File: config.mk
export PLATFORM = ihp-sg13g2
export DESIGN_NAME = ps2_host_tx
export DESIGN_NICKNAME = d
export VERILOG_FILES = /design/src/rtl/ps2_host_tx_pkg.sv /design/src/rtl/ps2_host_tx_line_filter.sv /design/src/rtl/ps2_host_tx.sv
export SDC_FILE = /design/constraint.sdc
export NUM_CORES = 1
export LEC_CHECK = 0
export BUFFER_PORTS_ARGS = -buffer_cell sg13g2_buf_2
export CAP_MARGIN = 30
export CELL_PAD_IN_SITES_DETAIL_PLACEMENT = 1
export CELL_PAD_IN_SITES_GLOBAL_PLACEMENT = 1
export CORE_MARGIN = 22
export CORE_UTILIZATION = 40
export DETAILED_ROUTE_END_ITERATION = 6
export PLACE_DENSITY_LB_ADDON = 0.1
export SLEW_MARGIN = 25
export SYNTH_ARGS = -nofsm -noshare
export SYNTH_HDL_FRONTEND = slang
export SYNTH_SLANG_ARGS = --single-unit
File: constraint.sdc
create_clock -name clk -period 1.5 [get_ports clk]
set_input_delay 0.3 -clock clk [delete_from_list [all_inputs] [get_ports clk]]
set_output_delay 0.3 -clock clk [all_outputs]
set_load 0.005 [all_outputs]
File: src/rtl/ps2_host_tx_pkg.sv
// Shared PS/2 host-transmit definitions: FSM encoding, command bytes, frame builder.
// Combinational only; no latency and no flow control.
package ps2_host_tx_pkg;

  typedef enum logic [2:0] {
    ST_IDLE,
    ST_INHIBIT,
    ST_REQ,
    ST_SEND,
    ST_ACK,
    ST_WAIT_IDLE,
    ST_ERROR
  } state_t;

  localparam logic [7:0] PS2_CMD_SET_LEDS = 8'hED;
  localparam logic [7:0] PS2_CMD_ENABLE   = 8'hF4;
  localparam logic [7:0] PS2_CMD_RESET    = 8'hFF;
  localparam logic [7:0] PS2_ACK_BYTE     = 8'hFA;

  // Bits after the start bit, LSB first: D0..D7, odd parity, stop.
  function automatic logic [9:0] ps2_frame(input logic [7:0] i_byte);
    return {1'b1, ~^i_byte, i_byte};
  endfunction

endpackage

File: src/rtl/ps2_host_tx_line_filter.sv
// Synchronises and debounces one PS/2 line; level and fall strobe lag the pin by 2+FILTER_LEN cycles.
// No backpressure: samples every cycle.
module ps2_line_filter #(
  parameter int FILTER_LEN = 8
) (
  input  logic clk,
  input  logic reset,
  input  logic i_pin,
  output logic o_level,
  output logic o_fall
);

  localparam int CW = (FILTER_LEN > 2) ? $clog2(FILTER_LEN) : 1;

  logic [1:0]    r_sync;
  logic          r_level;
  logic          r_fall;
  logic [CW-1:0] r_cnt;

  always_ff @(posedge clk) begin
    if (reset) begin
      r_sync  <= 2'b11;
      r_level <= 1'b1;
      r_cnt   <= '0;
      r_fall  <= 1'b0;
    end else begin
      r_sync <= {r_sync[0], i_pin};
      r_fall <= 1'b0;
      // r_cnt counts consecutive samples that disagree with the accepted level
      if (r_sync[1] == r_level) begin
        r_cnt <= '0;
      end else if (r_cnt == CW'(FILTER_LEN - 1)) begin
        r_level <= r_sync[1];
        r_cnt   <= '0;
        r_fall  <= r_level;
      end else begin
        r_cnt <= r_cnt + 1'b1;
      end
    end
  end

  assign o_level = r_level;
  assign o_fall  = r_fall;

endmodule

File: src/rtl/ps2_host_tx.sv
// PS/2 host-to-device byte transmitter: inhibit, request-to-send, shift on device clock, ACK check.
// One byte per transfer; tx_start is ignored while busy or on the done/error cycle (no queueing).
module ps2_host_tx
  import ps2_host_tx_pkg::*;
#(
  parameter int CLK_HZ           = 50000000,
  parameter int INHIBIT_US       = 100,
  parameter int START_TIMEOUT_US = 15000,
  parameter int XFER_TIMEOUT_US  = 2000,
  parameter int FILTER_LEN       = 8
) (
  input  logic       clk,
  input  logic       reset,
  input  logic       ps2_clk_in,
  input  logic       ps2_dat_in,
  output logic       ps2_clk_oe,
  output logic       ps2_dat_oe,
  input  logic [7:0] tx_data,
  input  logic       tx_start,
  output logic       tx_busy,
  output logic       tx_done,
  output logic       tx_error,
  output logic       tx_nack
);

  localparam int CYC_PER_US  = CLK_HZ / 1000000;
  localparam int INHIBIT_CYC = CYC_PER_US * INHIBIT_US;
  localparam int START_CYC   = CYC_PER_US * START_TIMEOUT_US;
  localparam int XFER_CYC    = CYC_PER_US * XFER_TIMEOUT_US;
  localparam int MAX_A       = (INHIBIT_CYC > START_CYC) ? INHIBIT_CYC : START_CYC;
  localparam int MAX_CYC     = (MAX_A > XFER_CYC) ? MAX_A : XFER_CYC;
  localparam int TW          = $clog2(MAX_CYC + 1);

  logic       w_clk_lvl, w_clk_fall, w_dat_lvl, w_unused_dat_fall;

  ps2_line_filter #(.FILTER_LEN(FILTER_LEN)) u_clk_filt (
    .clk(clk), .reset(reset), .i_pin(ps2_clk_in), .o_level(w_clk_lvl), .o_fall(w_clk_fall)
  );

  ps2_line_filter #(.FILTER_LEN(FILTER_LEN)) u_dat_filt (
    .clk(clk), .reset(reset), .i_pin(ps2_dat_in), .o_level(w_dat_lvl), .o_fall(w_unused_dat_fall)
  );

  state_t        r_state, w_state_nxt;
  logic [TW-1:0] r_tmr, w_tmr_nxt, w_tmr_inc;
  logic [9:0]    r_frame, w_frame_nxt;
  logic [3:0]    r_idx, w_idx_nxt;
  logic          r_dat_drv, w_dat_drv_nxt;
  logic          r_nack, w_nack_nxt;
  logic          w_xfer_to;

  assign w_tmr_inc = (r_tmr == '1) ? r_tmr : r_tmr + 1'b1;
  assign w_xfer_to = (r_tmr == TW'(XFER_CYC - 1));
  assign tx_nack   = r_nack;

  always_ff @(posedge clk) begin
    if (reset) begin
      r_state   <= ST_IDLE;
      r_tmr     <= '0;
      r_frame   <= '0;
      r_idx     <= '0;
      r_dat_drv <= 1'b0;
      r_nack    <= 1'b0;
    end else begin
      r_state   <= w_state_nxt;
      r_tmr     <= w_tmr_nxt;
      r_frame   <= w_frame_nxt;
      r_idx     <= w_idx_nxt;
      r_dat_drv <= w_dat_drv_nxt;
      r_nack    <= w_nack_nxt;
    end
  end

  always_comb begin
    w_state_nxt   = r_state;
    w_tmr_nxt     = w_tmr_inc;
    w_frame_nxt   = r_frame;
    w_idx_nxt     = r_idx;
    w_dat_drv_nxt = r_dat_drv;
    w_nack_nxt    = r_nack;
    ps2_clk_oe    = 1'b0;
    ps2_dat_oe    = 1'b0;
    tx_busy       = 1'b1;
    tx_done       = 1'b0;
    tx_error      = 1'b0;
    case (r_state)
      ST_IDLE: begin
        tx_busy   = 1'b0;
        w_tmr_nxt = '0;
        if (tx_start) begin
          w_frame_nxt   = ps2_frame(tx_data);
          w_nack_nxt    = 1'b0;
          w_idx_nxt     = '0;
          w_dat_drv_nxt = 1'b0;
          w_state_nxt   = ST_INHIBIT;
        end
      end
      ST_INHIBIT: begin
        ps2_clk_oe = 1'b1;
        if (r_tmr == TW'(INHIBIT_CYC - 1)) begin
          ps2_dat_oe  = 1'b1;
          w_tmr_nxt   = '0;
          w_state_nxt = ST_REQ;
        end
      end
      ST_REQ: begin
        ps2_dat_oe = 1'b1;
        if (w_clk_fall) begin
          // The fall cycle counts as the first elapsed cycle of the transfer window.
          w_dat_drv_nxt = ~r_frame[0];
          w_idx_nxt     = 4'd1;
          w_tmr_nxt     = TW'(1);
          w_state_nxt   = ST_SEND;
        end else if (r_tmr == TW'(START_CYC - 1)) begin
          w_state_nxt = ST_ERROR;
        end
      end
      ST_SEND: begin
        ps2_dat_oe = r_dat_drv;
        if (w_xfer_to) begin
          w_state_nxt = ST_ERROR;
        end else if (w_clk_fall) begin
          w_dat_drv_nxt = ~r_frame[r_idx];
          w_idx_nxt     = r_idx + 4'd1;
          if (r_idx == 4'd9) w_state_nxt = ST_ACK;
        end
      end
      ST_ACK: begin
        if (w_xfer_to) begin
          w_state_nxt = ST_ERROR;
        end else if (w_clk_fall) begin
          if (!w_dat_lvl) begin
            w_state_nxt = ST_WAIT_IDLE;
          end else begin
            w_nack_nxt  = 1'b1;
            w_state_nxt = ST_ERROR;
          end
        end
      end
      ST_WAIT_IDLE: begin
        if (w_clk_lvl && w_dat_lvl) begin
          tx_done     = 1'b1;
          tx_busy     = 1'b0;
          w_state_nxt = ST_IDLE;
        end else if (w_xfer_to) begin
          w_state_nxt = ST_ERROR;
        end
      end
      ST_ERROR: begin
        tx_busy       = 1'b0;
        tx_error      = 1'b1;
        w_dat_drv_nxt = 1'b0;
        w_state_nxt   = ST_IDLE;
      end
      default: w_state_nxt = ST_IDLE;
    endcase
  end

endmodule

==> results of run 1 <==
==> cell type report <==
type / instances / area [sq um] / area share [%]
flip-flops and latches: 52 / 2556 / 41.88
repair buffers: 62 / 493.5 / 8.086
clock buffers: 9 / 130.6 / 2.140
inverters: 12 / 65.32 / 1.070
clock inverters: 4 / 21.77 / 0.3567
tie cells: 52 / 377.4 / 6.183
multi-input cells: 239 / 2459 / 40.28
==> repair_timing <==
item | in CTS | in global routing
resized for setup | 4 | 10
hold endpoints to repair | 0 | 0
endpoints found under the setup margin | 1 | 24
hold buffers | 0 | 0
setup buffers | 6 | 11
pin swaps | 7 | 10
==> cells by family (layout without fill, tap and decap cells) <==
family	Yosys count	after routing	share of synthesized area (%)
buffers and inverters	24	87	3.286
AOI/OAI and AO/OA	65	65	12.33
DFF	52	52	49.61
other	1	52	0.1413
xor gates and xnor gates	26	26	7.350
muxes	5	5	2.544
and+or+nand+nor	143	143	24.74
==> state kept, by name, indices dropped and copies added (netlist names), 2 cells and up <==
register,flops
u_clk_filt.r_sync,2
r_tmr,20
u_clk_filt.r_cnt,3
r_frame,10
r_state,3
r_idx,4
u_dat_filt.r_sync,2
u_dat_filt.r_cnt,3
==> synthesized netlist by cell type (all sizes together) (9+ instances only) <==
master | number | area, sq um
dfrbpq | 52 | 2547
nand2 | 39 | 283.0
a21oi | 36 | 326.6
nor2 | 20 | 145.2
nor3 | 19 | 179.6
o21ai | 18 | 163.3
xnor2 | 17 | 246.8
nand3 | 16 | 145.2
buf | 12 | 103.4
inv | 12 | 65.32
nand2b | 10 | 96.16
nor4 | 9 | 119.8
or2 | 9 | 81.65
xor2 | 9 | 130.6
==> layer usage <==
layer / part of all wire (%) / vias up / GRT usage, %
Metal5: 0 / - / 0
Metal1: - / 1317 / -
Metal4: 1.2 / 0 / 0
Metal3: 40 / 28 / 8.115
Metal2: 58 / 1121 / 15.20
==> per-stage QoR <==
step / area, sq um / TNS, ps / hold slack, ps / utilization, % / total power, W
4_1_cts: 5980 / 0 / 216.9 / 48.36 / 0.003295
5_1_grt: 6104 / -411.2 / 196.5 / 49.36 / 0.003464
2_1_floorplan: 5505 / 0 / 263.1 / - / 0.002500
3_5_place_dp: 5763 / 0 / 272.4 / 46.60 / 0.002747
3_3_place_gp: 5763 / 0 / 272.9 / 46.60 / 0.002733
6_report: 6104 / 0 / 226.3 / 49.36 / 0.003289
==> power by group through the flow <==
stage          sequential, W  combinational (W)  clock, W
6_report             0.00206           0.000686  0.000540
5_1_grt              0.00207           0.000776  0.000615
4_1_cts              0.00206           0.000667  0.000567
3_3_place_gp         0.00209           0.000647         0
2_1_floorplan        0.00206           0.000435         0
3_5_place_dp         0.00209           0.000657         0
==> final timing paths <==
check	startpoint	endpoint	slack [ps]	cells after the start
worst max register to register	r_tmr[13]$_SDFF_PP0_	r_state[0]$_SDFFE_PP0P_	60	8
worst max-delay path	r_tmr[13]$_SDFF_PP0_	ps2_dat_oe	50	5
worst min-delay path	ps2_clk_in	u_clk_filt.r_sync[0]$_SDFF_PP1_	230	2
worst min register to register	u_clk_filt.r_sync[1]$_SDFF_PP1_	u_clk_filt.o_fall$_SDFF_PP0_	290	1
==> results.cfg, run 1 <==
[final_layout]
synthToLayoutAreaGrowth_pct = 18.87
fraction_of_layout_cells_with_a_size_suffix_above_1_pct = 11.63
fill_cells = 871
final_standard_cell_count_with_taps_included_and_fillers_excluded = 430
n_antenna_cell = 0
final_net_count = 441
mostFrequentLayoutCell = tiehi
mostFrequentLayoutCells = tiehi (52), dfrbpq_1 (47), nand2_1 (39)

[power_and_ir_drop]
p_switching_w = 0.0007861
power_density_mw_per_mm2 = 538.9
part_of_the_power_in_the_clock_network_pct = 16.4
ir_drop_uv = 5793
power.leakage_nw = 368.4
seqPwrFrac_pct = 62.7
p_int_w = 0.002503
proportion_of_total_power_due_to_net_switching_pct = 23.90
pwr-share-comb_pct = 20.9

[routing]
wire_per_inst_microns = 22.99
drt-pass1-iter-count = 4
wirelength_microns = 9887
routed_via_density = 5.735
metal4RoutedLength_microns = 123
drt.antenna.violating_nets = 0
wirelength_metal2_microns = 5773
dr.first_iter.drc_count = 107
metal3_length_microns = 3991
drcViolationCount = 0
via_count = 2466

[sta]
max_clock_freq_ghz = 0.6917
final_hold_viol_count = 0
worstMarginPinSlew_ps = 276.8
pins_over_their_fanout_limit = 0
layout_min_cycle_time_ps = 1446
post_route_fraction_of_the_period_consumed_by_the_critical_path_pct = 96.38
setup_viol = 0
final.setup.worst_slack_ps = 54.36
fin_skew_ps = 6.620
timing.slew.headroom_pct = 88.96
grt_setup_unrepaired = yes
drv_slew = 0

[placed_design]
place.port_buffers = 18
gp_congestion = 0.4992
setup_slack_placement_ps = 31.47
dpl.hpwl_microns = 7331
dp_cells = 400

[clock_network]
cts_tree = done
cts_sinks = 52
cts-root-buf = buf_4
clk_latency_ps = 240
worst_setup_hold_path_clk_slew_ps = 50
cts_inserted_buffers = 9
h-tree-depth = 3
clockBufferDepth = 2

[setup_path]
gate_family_responsible_for_the_most_delay_along_the_worst_path = simple AND/OR/NAND/NOR gates
worst_setup_path_end_kind = output pin
critical_path.max_stage_delay_ps = 210
arrival_ps = 1150
cp_cell_sequence = or3_1, nor4_2, nand4_1, a21oi_2, buf_2
worstSetupPathType = flip-flop to output pin
timing.critical_path.fanout_max = 6
critPathLaunchType = flip-flop
number_of_buffers_and_inverters_on_the_critical_path = 1
critPathSlowestCell = dfrbpq_2
required_ps = 1200

[outcome]
outcome = finished, final reports clean

[global_route]
grt_pass1_vias = 2551
grt_max_degree = 9
grt.overflow.total = 0
grt_first_pass_wirelength_microns = 15550
antenna_found_initial = 0
total_grt_usage_pct = 5.608

[synthesis]
synth_warn = 1
seq_area_frac_synth_pct = 49.61
synth.ff_latch_count = 52
synthFlopType = dfrbpq_1
syn-instance-count = 316
synth.lib_cells_used.distinct = 32
average_instance_area_after_synthesis_sq_um = 16.25
syn-cell-area_sq_mm = 0.005135

[die]
num_tap_cells = 0
die_w_microns = 157.3
floorplan.io_pins = 19
floorplan.initialDensity_pct = 41.53
die_area_sq_mm = 0.02474
die_y_microns = 157.3
std_cell_rows = 29
core_area_sq_mm = 0.01237

[hold_path]
timing.hold.worst.class = input port to flip-flop

[run]
maxCapViolations = 0
No activity file was read; power rests on OpenSTA's default activity.
==> run 2: changes to the inputs <==
--- a/config.mk
+++ b/config.mk
@@ -12,8 +12,9 @@
 export CORE_MARGIN = 22
 export CORE_UTILIZATION = 40
 export DETAILED_ROUTE_END_ITERATION = 6
+export HOLD_SLACK_MARGIN = 0.1
 export PLACE_DENSITY_LB_ADDON = 0.1
-export SLEW_MARGIN = 25
+export SLEW_MARGIN = 20
 export SYNTH_ARGS = -nofsm -noshare
 export SYNTH_HDL_FRONTEND = slang
 export SYNTH_SLANG_ARGS = --single-unit
==> constraint.sdc (replaced) <==
create_clock -name clk -period 1.4 [get_ports clk]
set_input_delay 0.28 -clock clk [delete_from_list [all_inputs] [get_ports clk]]
set_output_delay 0.28 -clock clk [all_outputs]
set_load 0.005 [all_outputs]
==> results.cfg, run 2 (synthesized netlist as in run 1, its figures left out) <==
[sta]
timing.slew.headroom_pct = 85.71
max_clock_freq_ghz = 0.6483
timing.setup.tns_ps = -469.6
setup_viol = 7
drv_slew = 0
layout_min_cycle_time_ps = 1542
final_hold_viol_count = 0
post_route_fraction_of_the_period_consumed_by_the_critical_path_pct = 110.2
pins_over_their_fanout_limit = 0
final.setup.worst_slack_ps = -142.4
fin_skew_ps = 8.007
worstMarginPinSlew_ps = 358.3
grt_setup_unrepaired = yes

[setup_path]
critPathLaunchType = flip-flop
worst_setup_path_end_kind = output pin
arrival_ps = 1260
worstSetupPathType = flip-flop to output pin
regToRegStartpoint = r_tmr[5]$_SDFF_PP0_
timing.critical_path.fanout_max = 2
required_ps = 1120
worstSetupStartpoint = r_tmr[5]$_SDFF_PP0_

[die]
floorplan.initialDensity_pct = 41.53
die_w_microns = 157.3
die_area_sq_mm = 0.02474
num_tap_cells = 0
std_cell_rows = 29
die_y_microns = 157.3
floorplan.io_pins = 19
core_area_sq_mm = 0.01237

[clock_network]
clk_latency_ps = 240
clockBufferDepth = 2
cts_sinks = 52
cts_inserted_buffers = 9
cts_tree = done
h-tree-depth = 3
cts-root-buf = buf_4
cts.hold.buffers_added = 0
worst_setup_hold_path_clk_slew_ps = 50

[final_layout]
total_area_of_multi_input_combinational_cells_sq_mm = 0.002495
layout.cell_area.non_filler_sq_mm = 0.006370
largest_register_ffs = 20
n_antenna_cell = 0
final_standard_cell_count_with_taps_included_and_fillers_excluded = 450
mostFrequentLayoutCells = buf_1 (52), tiehi (52), dfrbpq_1 (42)
fraction_of_layout_cells_with_a_size_suffix_above_1_pct = 15.56
seq_area_sq_mm = 0.002566
largest_registers_in_the_final_layout = r_tmr (20), r_frame (10), r_idx (4)
synthToLayoutAreaGrowth_pct = 24.06
register_ranked_first_by_flip_flop_count = r_tmr
final_net_count = 461
post-route-util_pct = 51.52
fill_cells = 879

[routing]
drt.antenna.violating_nets = 0
via_count = 2522
wirelength_microns = 10290
drcViolationCount = 0
dr.first_iter.drc_count = 140
wire_per_inst_microns = 22.86
drt-pass1-iter-count = 4
routed_via_density = 5.604

[global_route]
grt_max_degree = 9
grt.overflow.total = 0
antenna_found_initial = 0
grt_pass1_vias = 2685
total_grt_usage_pct = 5.899
grt_first_pass_wirelength_microns = 16390

[placed_design]
dpl_cell_area_sq_mm = 0.005904
place.port_buffers = 18
gp_congestion = 0.4928
dpl.hpwl_microns = 7745
dp_cells = 418

[power_and_ir_drop]
power.leakage_nw = 351.5
power_density_mw_per_mm2 = 556.4
ir_drop_uv = 5532
fin_total_pwr_w = 0.003544

[run]
maxCapViolations = 0

[hold_path]
hold_path.startpoint = ps2_dat_in
timing.hold.worst.class = input port to flip-flop

[outcome]
outcome = complete, but fails checks
violations = setup timing
-- run 2: cell types whose count changed in the layout (fill, tap and decap cells not counted), moves of 4 or more --
| cell | previous run | this run |
|---|---|---|
| a21oi_1 | 35 | 27 |
| dfrbpq_1 | 47 | 42 |
| buf_8 | 0 | 4 |
| dfrbpq_2 | 5 | 10 |
| a21oi_2 | 1 | 9 |
| buf_1 | 38 | 52 |
-- run 2: final timing paths --
kind                            cells past startpoint                         endpoint  slack (ps)
worst max-delay path                                6                       ps2_dat_oe        -140
worst min-delay path                                2  u_dat_filt.r_sync[0]$_SDFF_PP1_         210
worst max register to register                      8          r_state[2]$_SDFFE_PP0P_        -100
worst min register to register                      1  u_dat_filt.r_sync[1]$_SDFF_PP1_         290
-- run 2: metrics by stage --
step | setup WS (ps) | hold WS, ps
after floorplan | 43.42 | 263.1
after global routing | -226.5 | 187.3
after CTS | -94.65 | 195.4
final | -142.4 | 206.1
after detailed placement | -15.74 | 275.1
after global placement | 6.573 | 268.3
-- run 2: what timing repair did --
item,4_1_cts,5_1_grt
setup buffers,6,16
gates resized for setup,8,28
setup endpoints to repair,6,30
pin swaps,6,15
-- run 2: where the power goes --
| group | switching, W | internal [W] |
|---|---|---|
| sequential | 0.0000647 | 0.00215 |
| combinational | 0.000466 | 0.000292 |
| clock | 0.000325 | 0.000246 |
| total | 0.000856 | 0.00269 |
-- run 2: cell type report --
class	count	share of cell area, %
clock buffers	9	2.051
flip-flops and latches	52	40.27
multi-input cells	239	39.16
clock inverters	4	0.3418
repair buffers	82	11.19
inverters	12	1.054
tie cells	52	5.924
-- run 2: critical path: stages, from the launching register on --
cell	delay [ps]
dfrbpq_2	190
or3_1	160
nor4_2	180
buf_2	140
nand4_1	160
a21oi_2	100
buf_2	90
-- run 2: layer usage --
metal / vias to the layer above / GRT usage, % / routed length [microns]
Metal1: 1359 / - / -
Metal2: 1117 / 16.72 / 6163
Metal3: 44 / 7.986 / 3855
Metal4: 2 / 0 / 255
Metal5: - / 0 / 14
==> run 3: changes to the inputs <==
--- a/config.mk
+++ b/config.mk
@@ -5,13 +5,14 @@
 export SDC_FILE = /design/constraint.sdc
 export NUM_CORES = 1
 export LEC_CHECK = 0
-export BUFFER_PORTS_ARGS = -buffer_cell sg13g2_buf_2
+export BUFFER_PORTS_ARGS = -buffer_cell sg13g2_buf_4
 export CAP_MARGIN = 30
 export CELL_PAD_IN_SITES_DETAIL_PLACEMENT = 1
 export CELL_PAD_IN_SITES_GLOBAL_PLACEMENT = 1
 export CORE_MARGIN = 22
 export CORE_UTILIZATION = 40
 export DETAILED_ROUTE_END_ITERATION = 6
+export GPL_ROUTABILITY_DRIVEN = 0
 export HOLD_SLACK_MARGIN = 0.1
 export PLACE_DENSITY_LB_ADDON = 0.1
 export SLEW_MARGIN = 20
==> results.cfg, run 3 (synthesized netlist as in run 1, its figures left out) <==
[outcome]
outcome = complete, but fails checks
violations = setup timing

[power_and_ir_drop]
fin_total_pwr_w = 0.003616
power.leakage_nw = 344.3
power_density_mw_per_mm2 = 545.6
ir_drop_uv = 7071

[setup_path]
arrival_ps = 1550
required_ps = 1510
worstSetupPathType = flip-flop to flip-flop
critPathLaunchType = flip-flop
timing.critical_path.fanout_max = 8
worst_setup_path_end_kind = flip-flop

[sta]
drv_slew = 0
post_route_fraction_of_the_period_consumed_by_the_critical_path_pct = 102.8
layout_min_cycle_time_ps = 1439
worstMarginPinSlew_ps = 241.4
max_clock_freq_ghz = 0.6951
timing.slew.headroom_pct = 90.37
final.setup.worst_slack_ps = -38.54
fin_skew_ps = 6.727
pins_over_their_fanout_limit = 0
final_hold_viol_count = 0
grt_setup_unrepaired = yes
setup_viol = 17

[routing]
wirelength_metal2_microns = 6188
wirelength_microns = 10450
wire_per_inst_microns = 23.02
metal4RoutedLength_microns = 184
drcViolationCount = 0
routed_via_density = 5.665
drt.antenna.violating_nets = 0
metal3_length_microns = 4073
dr.first_iter.drc_count = 105
drt-pass1-iter-count = 4
via_count = 2572

[die]
core_area_sq_mm = 0.01237
std_cell_rows = 29
die_y_microns = 157.3
die_area_sq_mm = 0.02474
floorplan.io_pins = 19
die_w_microns = 157.3
floorplan.initialDensity_pct = 41.53
num_tap_cells = 0

[placed_design]
dpl.hpwl_microns = 7960
place.port_buffers = 18
dp_cells = 423

[clock_network]
clk_latency_ps = 230
worst_setup_hold_path_clk_slew_ps = 50
clockBufferDepth = 2
cts-root-buf = buf_4
h-tree-depth = 3
cts.hold.buffers_added = 0
cts_inserted_buffers = 9
cts_sinks = 52
cts_tree = done

[global_route]
grt_max_degree = 9
total_grt_usage_pct = 5.776
antenna_found_initial = 0
grt.overflow.total = 0
grt_pass1_vias = 2636
grt_first_pass_wirelength_microns = 16040

[final_layout]
mostFrequentLayoutCells = buf_1 (53), tiehi (52), dfrbpq_1 (46)
final_standard_cell_count_with_taps_included_and_fillers_excluded = 454
largest_register_ffs = 20
fraction_of_layout_cells_with_a_size_suffix_above_1_pct = 18.50
register_ranked_first_by_flip_flop_count = r_tmr
synthToLayoutAreaGrowth_pct = 29.08
final_net_count = 465
n_antenna_cell = 0
largest_registers_in_the_final_layout = r_tmr (20), r_frame (10), r_idx (4)
mostFrequentLayoutCell = buf_1

[hold_path]
timing.hold.worst.class = input port to flip-flop

[run]
maxCapViolations = 0
## run 3: per-stage QoR
step | instance area [sq um] | setup slack, ps | utilization [%] | TNS [ps] | hold WS [ps]
finish | 6628 | -38.54 | 53.60 | -496.1 | 193.8
floorplan | 5505 | 43.42 | - | 0 | 263.1
global route | 6628 | -141.7 | 53.60 | -2295 | 170.2
CTS | 6260 | -77.77 | 50.62 | -77.77 | 185.8
global placement | 6035 | -11.41 | 48.80 | -11.99 | 269.8
detailed placement | 6035 | -57.38 | 48.80 | -244.6 | 273.3
## run 3: layout make-up
| cell class | instances | area [sq um] |
|---|---|---|
| Clock buffer | 9 | 130.6 |
| Multi-Input combinational cell | 239 | 2576 |
| Tie cell | 52 | 377.4 |
| Sequential cell | 52 | 2558 |
| Timing Repair Buffer | 86 | 896.3 |
| Clock inverter | 4 | 21.77 |
| Fill cell | 853 | 5737 |
| Inverter | 12 | 67.13 |
## run 3: metal layers
layer   global-route usage (%)  share of wire (%)  vias to the layer above
Metal5                       0              0.057                        -
Metal4                       0                1.8                        2
Metal1                       -                  -                     1367
Metal3                   8.086                 39                       50
Metal2                   16.02                 59                     1153
## run 3: where the power goes
part           switching, W  internal [W]
registers         0.0000659       0.00215
logic              0.000490      0.000341
clock network      0.000323      0.000246
total              0.000878       0.00274
## run 3: final timing paths
check                           slack [ps]  cells after the start                              to                       startpoint
worst min register to register         290                      1    u_clk_filt.o_fall$_SDFF_PP0_  u_clk_filt.r_sync[1]$_SDFF_PP1_
worst max register to register         -40                     10             r_tmr[8]$_SDFF_PP0_              r_tmr[0]$_SDFF_PP0_
worst min-delay path                   190                      2  u_clk_filt.r_cnt[1]$_SDFF_PP0_                            reset
worst max-delay path                   -40                     10             r_tmr[8]$_SDFF_PP0_              r_tmr[0]$_SDFF_PP0_
## run 3: repair_timing
action / 4_1_cts / 5_1_grt
pin swaps: 8 / 15
setup endpoints to repair: 14 / 33
setup buffers: 6 / 13
resized for setup: 8 / 47
endpoints found under the hold margin: 0 / 0
## run 3: critical path, cell delays in order (launching register included)
cell and delay (ps):
dfrbpq_1 190, buf_1 70, and4_2 200, nand4_1 110, buf_2 130, nand2b_2 140, nor3_2 130, nand2b_2 100
buf_8 110, buf_16 80, a21oi_2 60
